## config.mk

```make
export PLATFORM = ihp-sg13g2
export DESIGN_NAME = alu_serial_core_p
export DESIGN_NICKNAME = d
export VERILOG_FILES = /design/src/rtl/alu_serial_core_p.sv
export SDC_FILE = /design/constraint.sdc
export NUM_CORES = 1
export LEC_CHECK = 0
export ABC_AREA = 1
export BUFFER_PORTS_ARGS = -buffer_cell sg13g2_buf_2
export CAP_MARGIN = 25
export CORE_MARGIN = 22
export CORE_UTILIZATION = 60
export CTS_BUF_LIST = sg13g2_buf_2
export DETAILED_ROUTE_END_ITERATION = 7
export PLACE_DENSITY = 0.77
export SLEW_MARGIN = 20
export SYNTH_ARGS = -nofsm -noshare
export SYNTH_HDL_FRONTEND = slang
export SYNTH_SLANG_ARGS = --single-unit
```

## constraint.sdc

```tcl
create_clock -name clk -period 9 [get_ports clk]
set_input_delay 1.8 -clock clk [delete_from_list [all_inputs] [get_ports clk]]
set_output_delay 1.8 -clock clk [all_outputs]
set_load 0.005 [all_outputs]
```

## src/rtl/alu_serial_core_p.sv

```systemverilog
// Serial ALU core: receives B/A operand bytes and a command packet on sin,
// validates the frame and returns a result or error frame on sout.
module alu_serial_core_p #(
  parameter int unsigned DATA_BYTES     = 4,
  parameter int unsigned TIMEOUT_CYCLES = 64
) (
  input  logic clk,
  input  logic rst_n,
  input  logic sin,
  output logic sout,
  output logic busy
);
  localparam int unsigned W     = 8 * DATA_BYTES;
  localparam int unsigned NB    = 2 * DATA_BYTES;
  localparam int unsigned CNT_W = $clog2(NB + 2);
  localparam int unsigned TO_W  = (TIMEOUT_CYCLES < 2) ? 1 : $clog2(TIMEOUT_CYCLES);
  localparam int unsigned BI_W  = (DATA_BYTES < 2) ? 1 : $clog2(DATA_BYTES);
  localparam logic [CNT_W-1:0] CNT_FULL = CNT_W'(NB);
  localparam logic [CNT_W-1:0] CNT_SAT  = CNT_W'(NB + 1);
  localparam logic [TO_W-1:0]  TO_LAST  = TO_W'((TIMEOUT_CYCLES == 0) ? 0 : TIMEOUT_CYCLES - 1);

  typedef enum logic [1:0] {RX_IDLE, RX_SHIFT, RX_CHECK} rx_state_e;
  typedef enum logic [2:0] {TX_IDLE, TX_LOAD, TX_SEND_DATA, TX_SEND_STATUS, TX_SEND_ERR} tx_state_e;

  rx_state_e        rx_state_q;
  logic [9:0]       rx_sh_q;
  logic [3:0]       rx_bit_q;
  logic [2*W-1:0]   buf_q;
  logic [CNT_W-1:0] cnt_q;
  logic             frame_err_q;
  logic             armed_q;
  logic [TO_W-1:0]  to_cnt_q;

  tx_state_e        tx_state_q;
  logic             sout_q;
  logic             busy_q;
  logic [W-1:0]     c_q;
  logic [3:0]       flags_q;
  logic [2:0]       err_q;
  logic [9:0]       tx_sh_q;
  logic [3:0]       tx_bit_q;
  logic [BI_W-1:0]  byte_idx_q;

  function automatic logic [3:0] crc4_f(input logic [2*W+3:0] msg);
    logic [3:0] c;
    logic       fb;
    c = '0;
    for (int unsigned i = 0; i < 2*W+4; i++) begin
      fb = c[3] ^ msg[2*W+3-i];
      c  = {c[2:0], 1'b0} ^ (fb ? 4'b0011 : 4'b0000);
    end
    return c;
  endfunction

  function automatic logic [2:0] crc3_f(input logic [W+4:0] msg);
    logic [2:0] c;
    logic       fb;
    c = '0;
    for (int unsigned i = 0; i < W+5; i++) begin
      fb = c[2] ^ msg[W+4-i];
      c  = {c[1:0], 1'b0} ^ (fb ? 3'b011 : 3'b000);
    end
    return c;
  endfunction

  logic [W-1:0] b_w, a_w, alu_c;
  logic [W:0]   sum_w, diff_w;
  logic [2:0]   op_w;
  logic [3:0]   alu_flags;
  logic         carry_w, ovf_w, cmd_fire, err_data, err_crc, err_op;

  always_comb begin
    b_w      = buf_q[2*W-1:W];
    a_w      = buf_q[W-1:0];
    op_w     = rx_sh_q[7:5];
    cmd_fire = (rx_state_q == RX_CHECK) && rx_sh_q[9];
    err_data = frame_err_q || !rx_sh_q[0] || (cnt_q != CNT_FULL);
    err_crc  = !err_data && (rx_sh_q[4:1] != crc4_f({b_w, a_w, 1'b1, op_w}));
    err_op   = !err_data && !err_crc &&
               !(op_w == 3'b000 || op_w == 3'b001 || op_w == 3'b100 || op_w == 3'b101);
    sum_w    = {1'b0, b_w} + {1'b0, a_w};
    diff_w   = {1'b0, b_w} - {1'b0, a_w};
    alu_c    = '0;
    carry_w  = 1'b0;
    ovf_w    = 1'b0;
    case (op_w)
      3'b000: alu_c = b_w & a_w;
      3'b001: alu_c = b_w | a_w;
      3'b100: begin
        alu_c   = sum_w[W-1:0];
        carry_w = sum_w[W];
        ovf_w   = (b_w[W-1] == a_w[W-1]) && (alu_c[W-1] != b_w[W-1]);
      end
      3'b101: begin
        // Extra MSB of the widened difference is the unsigned borrow.
        alu_c   = diff_w[W-1:0];
        carry_w = diff_w[W];
        ovf_w   = (b_w[W-1] != a_w[W-1]) && (alu_c[W-1] != b_w[W-1]);
      end
      default: ;
    endcase
    alu_flags = {carry_w, ovf_w, (alu_c == '0), alu_c[W-1]};
  end

  always_ff @(posedge clk or negedge rst_n) begin
    if (!rst_n) begin
      rx_state_q  <= RX_IDLE;
      rx_sh_q     <= '0;
      rx_bit_q    <= '0;
      buf_q       <= '0;
      cnt_q       <= '0;
      frame_err_q <= 1'b0;
      armed_q     <= 1'b0;
      to_cnt_q    <= '0;
    end else begin
      to_cnt_q <= '0;
      if (busy_q) begin
        rx_state_q <= RX_IDLE;
        armed_q    <= 1'b0;
      end else begin
        case (rx_state_q)
          RX_IDLE: begin
            if (!armed_q) begin
              armed_q <= sin;
            end else if (!sin) begin
              rx_state_q <= RX_SHIFT;
              rx_bit_q   <= '0;
            end else if (TIMEOUT_CYCLES != 0 && cnt_q != '0) begin
              if (to_cnt_q == TO_LAST) begin
                buf_q       <= '0;
                cnt_q       <= '0;
                frame_err_q <= 1'b0;
              end else begin
                to_cnt_q <= to_cnt_q + TO_W'(1);
              end
            end
          end
          RX_SHIFT: begin
            rx_sh_q  <= {rx_sh_q[8:0], sin};
            rx_bit_q <= rx_bit_q + 4'd1;
            if (rx_bit_q == 4'd9) rx_state_q <= RX_CHECK;
          end
          RX_CHECK: begin
            if (rx_sh_q[9]) begin
              buf_q       <= '0;
              cnt_q       <= '0;
              frame_err_q <= 1'b0;
              armed_q     <= 1'b0;
              rx_state_q  <= RX_IDLE;
            end else begin
              buf_q <= {buf_q[2*W-9:0], rx_sh_q[8:1]};
              if (cnt_q != CNT_SAT) cnt_q <= cnt_q + CNT_W'(1);
              if (!rx_sh_q[0]) frame_err_q <= 1'b1;
              // A start bit right after a data stop bit begins the next packet.
              if (!sin) begin
                rx_state_q <= RX_SHIFT;
                rx_bit_q   <= '0;
              end else begin
                rx_state_q <= RX_IDLE;
              end
            end
          end
          default: rx_state_q <= RX_IDLE;
        endcase
      end
    end
  end

  logic [2:0]      crc3_w;
  logic [BI_W-1:0] nxt_idx;
  logic [7:0]      next_byte;
  logic [9:0]      err_pkt, status_pkt;

  always_comb begin
    crc3_w     = crc3_f({c_q, 1'b0, flags_q});
    nxt_idx    = byte_idx_q - BI_W'(1);
    next_byte  = c_q[{nxt_idx, 3'b000} +: 8];
    err_pkt    = {2'b11, err_q, err_q, ^{1'b1, err_q, err_q}, 1'b1};
    status_pkt = {2'b10, flags_q, crc3_w, 1'b1};
  end

  always_ff @(posedge clk or negedge rst_n) begin
    if (!rst_n) begin
      tx_state_q <= TX_IDLE;
      sout_q     <= 1'b1;
      busy_q     <= 1'b0;
      c_q        <= '0;
      flags_q    <= '0;
      err_q      <= '0;
      tx_sh_q    <= '0;
      tx_bit_q   <= '0;
      byte_idx_q <= '0;
    end else begin
      case (tx_state_q)
        TX_IDLE: begin
          sout_q <= 1'b1;
          if (cmd_fire) begin
            busy_q     <= 1'b1;
            c_q        <= alu_c;
            flags_q    <= alu_flags;
            err_q      <= {err_data, err_crc, err_op};
            tx_state_q <= TX_LOAD;
          end
        end
        TX_LOAD: begin
          sout_q   <= 1'b0;
          tx_bit_q <= '0;
          if (err_q != '0) begin
            tx_sh_q    <= err_pkt;
            tx_state_q <= TX_SEND_ERR;
          end else begin
            tx_sh_q    <= {1'b0, c_q[W-1 -: 8], 1'b1};
            byte_idx_q <= BI_W'(DATA_BYTES - 1);
            tx_state_q <= TX_SEND_DATA;
          end
        end
        default: begin
          if (tx_bit_q != 4'd10) begin
            sout_q   <= tx_sh_q[9];
            tx_sh_q  <= {tx_sh_q[8:0], 1'b0};
            tx_bit_q <= tx_bit_q + 4'd1;
          end else if (tx_state_q == TX_SEND_DATA) begin
            sout_q   <= 1'b0;
            tx_bit_q <= '0;
            if (byte_idx_q != '0) begin
              tx_sh_q    <= {1'b0, next_byte, 1'b1};
              byte_idx_q <= nxt_idx;
            end else begin
              tx_sh_q    <= status_pkt;
              tx_state_q <= TX_SEND_STATUS;
            end
          end else begin
            sout_q     <= 1'b1;
            busy_q     <= 1'b0;
            tx_state_q <= TX_IDLE;
          end
        end
      endcase
    end
  end

  assign sout = sout_q;
  assign busy = busy_q;

endmodule

```

# After elaboration in Yosys (flattened, before gate mapping)
# Index checks and enable logic that the tools add are counted.
# totals
register_bits	152
inputBits	3
# classes
n_bitwise	209
muxes	175
n_shift	1
n_reduce_logical	41
eq_ne	35
addsub	7
# ops
cell	count
2-to-1 mux 64 bit	5
XOR 4 x 2 -> 4 bit	66
2-to-1 mux 2 bit	113
case mux 32 bit (4 select lines)	1
case mux 64 bit (2 select lines)	1
XOR 3 x 2 -> 3 bit	37
XOR 1 bit	98
2-to-1 mux 4 bit	11
2-to-1 mux 10 bit	4
2-to-1 mux 6 bit	6
adder 32 x 32 -> 33 bit	1
subtractor 32 x 32 -> 33 bit	1
AND 32 bit	1
logical NOT 32 bit	1
bitwise OR 32 bit	1
variable part select 32 x 6 -> 8 bit	1
case mux 10 bit (2 select lines)	1
2-to-1 mux 1 bit	16
case mux 4 bit (2 select lines)	2
2-to-1 mux 3 bit	5
!= test 3 bit, second input constant	5
!= test 2 bit, second input constant	7
AND reduction 7 bit	2
adder 4 x 1 -> 4 bit, second input constant	3
other kinds (38)	79

# Depth between registers and ports, before layout
# Gate-level depths: netlist (run 1).
# logic_depth
depth_word	203
ltp_mapped	66
mapped_depth_nobuf	65

# Least setup slack after synthesis (run 1)
# No wires, ideal clock.
# synth_path
path_kind	reg-to-reg
from	reg buf_q[60]
to	reg err_q[1]
path_slack_ns	4.774
arrival_ns	4.108
path_stages_with_launch	45
required_ns	8.882
cell_sequence	dfrbpq_1 -> buf_8 -> xnor2_1 -> xnor2_1 -> xnor2_1 -> nand2_2 -> nand3_1 -> nand2_2 -> xnor2_1 -> xnor2_1 -> nand2_1 -> nand2_2 -> xnor2_1 -> nand2_1 -> nand2_2 -> xnor2_1 -> xnor2_1 -> nand3_1 -> [... 9 more ...] -> nand2b_2 -> nand2_2 -> xnor2_1 -> nand2_2 -> nand3_1 -> nand2_2 -> xnor2_1 -> nand2_2 -> nand2_2 -> xnor2_1 -> xnor2_1 -> xnor2_1 -> xnor2_1 -> nand3_1 -> nand2_2 -> nand2_1 -> nand2_1 -> nand2_2
# synth_between
elab_chain_cells	111
# synth_lines
element	line	source
start: declaration	28	logic [2*W-1:0] buf_q;
start signal: assignment	151	buf_q <= {buf_q[2*W-9:0], rx_sh_q[8:1]};
XOR 1 bit (*)	49	fb = c[3] ^ msg[2*W+3-i];
2-to-1 mux 2 bit (*)	50	c = {c[2:0], 1'b0} ^ (fb ? 4'b0011 : 4'b0000);
XOR 4 x 2 -> 4 bit (*) (3 in series)	50	
XOR 1 bit	49	
2-to-1 mux 2 bit	50	
XOR 4 x 2 -> 4 bit (*) (3 in series)	50	
XOR 1 bit	49	
2-to-1 mux 2 bit	50	
[... 88 more ...]	-	
XOR 1 bit	49	
2-to-1 mux 2 bit	50	
XOR 4 x 2 -> 4 bit (*) (4 in series)	50	
XOR 1 bit or 2-to-1 mux 2 bit (tied branches)	49, 50	
2-to-1 mux 2 bit or XOR 4 x 2 -> 4 bit (tied branches)	50	
XOR 4 x 2 -> 4 bit (*)	50	
!= test 4 bit (*)	78	err_crc = !err_data && (rx_sh_q[4:1] != crc4_f({b_w, a_w, 1'b1, op_w}));
logical AND 1 bit (*)	78	
end signal: assignment	201	err_q <= {err_data, err_crc, err_op};
end: declaration	39	logic [2:0] err_q;
# Mark *: on every way between the ends. The rest lies on a longest branch, timed or not.
# A chain may end at the register's enable or synchronous reset.

# Worst setup path after layout (run 1)
# layout_path
from	reg buf_q[63]
to	reg err_q[1]
# layout_between
elab_chain_cells	114
# layout_lines
element	line
2-to-1 mux 2 bit (*)	50
XOR 3 x 2 -> 3 bit (*)	50
XOR 4 x 2 -> 4 bit (*)	50
XOR 1 bit	49
2-to-1 mux 2 bit	50
XOR 4 x 2 -> 4 bit (*) (3 in series)	50
XOR 1 bit	49
2-to-1 mux 2 bit	50
[... 93 more ...]	-
XOR 1 bit	49
2-to-1 mux 2 bit	50
XOR 4 x 2 -> 4 bit (*) (4 in series)	50
XOR 1 bit or 2-to-1 mux 2 bit (tied branches)	49, 50
2-to-1 mux 2 bit or XOR 4 x 2 -> 4 bit (tied branches)	50
XOR 4 x 2 -> 4 bit (*)	50
!= test 4 bit (*)	78
logical AND 1 bit (*)	78
# Marked as above.

==> flow_summary.ini, run 1 <==
[critical_path]
crit_fanout = 8
r2r-start = buf_q[63]$_DFFE_PN0P_
rrSetupSlack_ns = 3.87
critPathMaxStageDelay_ns = 0.31
critPathSlowestCell = dfrbpq_1
arrival_ns = 5.47
cp.required_ns = 9.33
reg2reg_depth = 44
cp_num_buf_inv = 1
crit_path_start_kind = flip-flop
cp.depth = 44
r2r_end = err_q[1]$_DFFE_PN0P_
crit_path_end_kind = flip-flop
crit_path_frequent_cell = xnor2_1
startpoint = buf_q[63]$_DFFE_PN0P_
worst-setup-path-type = reg -> reg
critical-path-top-delay-family = XOR/XNOR gates

[global_routing]
grt_max_degree = 17
grt_first_pass_wirelength_um = 75100
grt.overflow.total = 0
grt_pass1_vias = 11818
track_usage_pct = 10.6
antenna_found_initial = 0

[routing]
metal2_length_um = 23100
dr.first_iter.drc_count = 856
highest_layer = Metal5
drtPass1Iterations = 5
wl_per_cell_um = 23.6
via_count = 12438
route.metal3.wl_um = 20500
detail-route-antenna-nets = 0
drc_errors = 0
metal4_length_um = 2770
vias_per_cell = 6.30
routed_wl_um = 46500

[floorplan]
start_util_pct = 60.3
ios = 5
die_area_um2 = 58300
die_y_um = 241
num_rows = 52
tapCellCount = 0
die_w_um = 241
design.core.area_um2 = 38800

[synth]
synth_flop_cell = dfrbpq_1
syn_area_per_cell_um2 = 12.0
synth_nets = 1953
yosysWarningCount = 1
syn_area_um2 = 23400
syn_inst = 1950
yosysSeqAreaShare_pct = 31.6
yosys.cell_types.count = 30
ys_seq_elements = 151

[finish]
drive_gt1_share_pct = 8.21
nNetsFinal = 1969
fillers = 2220
diodes = 0
synthToLayoutAreaGrowth_pct = -0.179

[clock_network]
htreeDepth = 5
cts_buffer_depth = 3
clkTransAtPathRegs_ns = 0.08
ctsResizeCount = 0
cts-hold-fix-buffers = 0
cts_tree = done
clock_sinks = 151
insertion_delay_ns = 0.45
numCtsBuffers = 49
cts_setup_buffers = 0
clockRootBuffer = buf_2

[placement]
place.port_buffers = 4
dp_hpwl_um = 37500
place_congestion = 0.496

[sta]
fmax_mhz = 195
drv_fanout = 1
setup_tns_ns = 0
hold_viol_final = 0
timing.final.crit_share_pct = 57.0
final_max_slew_viol_count = 0
skew_ns = 0.0269
rsz0062_at_grt = no
finalCriticalPeriod_ns = 5.13
worst_pin_slew_ns = 0.436
relSlewSlack_pct = 82.6
setup_viol = 0

[hold_path]
worstHoldStart = tx_sh_q[9]$_DFFE_PN0P_
min_path_cells = 1
hp-class = reg -> reg
hold_end = sout$_DFF_PN1_

[run_status]
violations = max-fanout violations
status = finished, violations left

[job]
drv_cap = 0
[cells in the mapped netlist, types with 17 or more instances]
library cell	n	area [um2]
a22oi_1	40	434
buf_1	92	668
nand2_1	374	2710
nor3_1	34	308
o21ai_1	102	925
nand2_2	100	1090
a21oi_1	216	1960
buf_4	26	377
nand2b_1	28	254
nand3_1	143	1300
mux2_1	17	308
xor2_1	19	276
xnor2_1	140	2030
dfrbpq_1	151	7400
inv_1	221	1200
nor2_1	174	1260
[metrics by stage]
stage / setup WS [ns] / hold WS (ns) / area (um2) / util [%] / cells
global route: 3.35 / 0.306 / 23300 / 60.2 / 1973
global placement: 4.17 / 0.260 / 22800 / 58.9 / 1915
floorplan: 4.77 / 0.246 / 23400 / - / 1950
finish: 3.87 / 0.283 / 23300 / 60.2 / 1973
CTS: 3.96 / 0.288 / 23300 / 60.2 / 1973
detailed placement: 4.03 / 0.271 / 22800 / 58.9 / 1915
[worst max-delay path by stage]
stage | endpoint | slack (ns)
final | err_q[1]$_DFFE_PN0P_ | 3.87
after floorplan | err_q[1]$_DFFE_PN0P_ | 4.77
after global routing | err_q[1]$_DFFE_PN0P_ | 3.35
after global placement | err_q[1]$_DFFE_PN0P_ | 4.17
after detailed placement | err_q[1]$_DFFE_PN0P_ | 4.03
after CTS | err_q[1]$_DFFE_PN0P_ | 3.96
[placed cells by master, fill, tap and decap left out, types with 6 or more instances in the layout]
| cell type | n |
|---|---|
| nor2b_1 | 6 |
| a221oi_1 | 6 |
| nor2_1 | 174 |
| xor2_1 | 19 |
| o21ai_1 | 102 |
| nor3_1 | 34 |
| nand4_1 | 7 |
| dfrbpq_1 | 151 |
| inv_1 | 230 |
| xnor2_1 | 140 |
| nand3_1 | 143 |
| mux2_1 | 17 |
| a22oi_1 | 40 |
| nand2_2 | 100 |
| a21oi_1 | 216 |
| buf_2 | 53 |
| buf_1 | 94 |
| nand2_1 | 374 |
| and2_1 | 8 |
| a21o_1 | 13 |
| nand2b_1 | 28 |
[flip-flops by register name, indices dropped and copies added, names as in the netlist]
signal       flops
buf_q           64
c_q             31
rx_sh_q         10
tx_sh_q         10
to_cnt_q         6
cnt_q            4
flags_q          4
rx_bit_q         4
tx_bit_q         4
err_q            3
tx_state_q       3
byte_idx_q       2
rx_state_q       2
armed_q          1
busy             1
frame_err_q      1
sout             1
[logic make-up (layout without fill, tap and decap cells)]
family / Yosys count / count (layout) / synth area share, %
AND/OR/NAND/NOR: 888 / 888 / 31.3
AO/OA/AOI/OAI: 377 / 377 / 15.3
buffers and inverters: 358 / 381 / 10.6
XOR/XNOR: 159 / 159 / 9.87
flip-flops: 151 / 151 / 31.6
multiplexers: 17 / 17 / 1.32
[routing by layer]
metal / vias up / track usage (%)
Metal1: 6386 / -
Metal3: 454 / 16.9
Metal5: - / 0
Metal2: 5588 / 26.5
Metal4: 10 / 0.248
[final cells by class]
type | instances | area, um2 | share of cell area [%]
multi-input combinational | 1441 | 13500 | 57.8
sequential | 151 | 7400 | 31.7
inverter | 225 | 1230 | 5.28
timing repair buffer | 98 | 719 | 3.08
clock buffer | 49 | 445 | 1.90
clock inverter | 9 | 49.0 | 0.210
Power of run 1 is left out: the tool's default activity adds up to more than one toggle a clock period on the data nets, which glitch-free logic cannot reach.
==> run 2: changes to the inputs <==
- clock period: 9 -> 5.2 ns (I/O delays scaled with it)
==> flow_summary.ini, run 2 (synthesized netlist as in run 1, its figures left out) <==
[finish]
nNetsFinal = 1991
mostFrequentLayoutCells = nand2_1, inv_1, a21oi_1
layout_commonest_cell = nand2_1
fillers = 2234
top_regs = buf_q (64), c_q (31)
multiInputGateArea_um2 = 13600
synthToLayoutAreaGrowth_pct = 1.12
top_register = buf_q
diodes = 0
largest_register_ffs = 64
drive_gt1_share_pct = 10.1
seqCellArea_um2 = 7410

[global_routing]
antenna_found_initial = 0
grt_pass1_vias = 12002
track_usage_pct = 10.7
grt.overflow.total = 0
grt_max_degree = 17
grt_first_pass_wirelength_um = 75100

[hold_path]
hp-class = reg -> reg

[sta]
fin_ws_ns = 0.182
relSlewSlack_pct = 83.4
setup_viol = 0
final_max_slew_viol_count = 0
timing.final.crit_share_pct = 96.5
hold_viol_final = 0
rsz0062_at_grt = yes
drv_fanout = 1
skew_ns = 0.0280
worst_pin_slew_ns = 0.416
fmax_mhz = 199
finalCriticalPeriod_ns = 5.02

[placement]
dp_hpwl_um = 37700
place_congestion = 0.502
place.port_buffers = 4
dp_worst_setup_slack_ns = 0.288

[routing]
vias_per_cell = 6.35
wl_per_cell_um = 23.7
detail-route-antenna-nets = 0
drc_errors = 0
dr.first_iter.drc_count = 736
via_count = 12663
drtPass1Iterations = 4
routed_wl_um = 47400

[floorplan]
num_rows = 52
tapCellCount = 0
die_area_um2 = 58300
die_w_um = 241
start_util_pct = 60.3
ios = 5
die_y_um = 241
design.core.area_um2 = 38800

[critical_path]
worst-setup-path-type = reg -> reg
rrSetupSlack_ns = 0.18
cp.required_ns = 5.53
crit_path_frequent_cell = nand2_2
critPathSlowestCell = dfrbpq_2
crit_fanout = 7
critPathMaxStageDelay_ns = 0.25
cp_num_buf_inv = 3
crit_path_start_kind = flip-flop
crit_path_end_kind = flip-flop
arrival_ns = 5.35
critical-path-top-delay-family = XOR/XNOR gates

[clock_network]
insertion_delay_ns = 0.45
clockRootBuffer = buf_2
cts_buffer_depth = 3
cts_tree = done
clkTransAtPathRegs_ns = 0.07
numCtsBuffers = 49
htreeDepth = 5
cts-hold-fix-buffers = 0
clock_sinks = 151

[run_status]
status = finished, violations left
violations = max-fanout violations

[job]
drv_cap = 0
[run 2: cell types whose count changed in the layout (fill, tap and decap cells not counted), moves of 5 or more]
cell      before  now
dfrbpq_2       0    5
buf_2         53   58
nand2_1      374  350
nand2_2      100  124
dfrbpq_1     151  146
buf_1         94  108
[run 2: routing by layer]
metal,track usage (%),up-vias,wire length (um)
Metal1,-,6429,-
Metal2,26.2,5757,23600
Metal3,17.1,473,20800
Metal4,0.346,4,2870
Metal5,0,-,41
[run 2: cell type report]
class	instances	share of cell area, %
Clock inverter	9	0.207
Multi-Input combinational cell	1441	57.5
Clock buffer	49	1.88
Inverter	225	5.22
Timing Repair Buffer	120	3.88
Sequential cell	151	31.3
[run 2: worst register-to-register path, delay by kind of cell, from the launching register on]
family,cells,stage delay [ns]
xor+xnor,14,2.27
simple gates,27,2.14
flops,1,0.25
buf+inv,3,0.28
[run 2: repair_timing]
action	CTS	global route
endpoints found under the setup margin	0	5
setup buffers	0	22
resized for setup	0	31
endpoints found under the hold margin	0	0
[run 2: worst paths after layout]
| path | startpoint | to | cells after the start |
|---|---|---|---|
| worst max-delay path | buf_q[63]$_DFFE_PN0P_ | err_q[1]$_DFFE_PN0P_ | 44 |
| worst min-delay path | to_cnt_q[0]$_DFF_PN0_ | to_cnt_q[0]$_DFF_PN0_ | 1 |
| worst max register to register | buf_q[63]$_DFFE_PN0P_ | err_q[1]$_DFFE_PN0P_ | 44 |
| worst min register to register | to_cnt_q[0]$_DFF_PN0_ | to_cnt_q[0]$_DFF_PN0_ | 1 |
| max in group asynchronous | rst_n | c_q[19]$_DFFE_PN0P_ | 6 |
| min in group asynchronous | rst_n | rx_sh_q[2]$_DFFE_PN0P_ | 1 |
[run 2: stage by stage]
step | hold WS [ns] | util (%) | TNS (ns) | instance area, um2 | instances
2_1_floorplan | 0.246 | - | 0 | 23400 | 1950
3_3_place_gp | 0.260 | 58.9 | 0 | 22800 | 1915
3_5_place_dp | 0.267 | 58.9 | 0 | 22800 | 1915
4_1_cts | 0.282 | 60.2 | 0 | 23300 | 1973
5_1_grt | 0.296 | 61.0 | -0.290 | 23600 | 1995
6_report | 0.278 | 61.0 | 0 | 23600 | 1995
Power of run 2 is left out for the same reason.
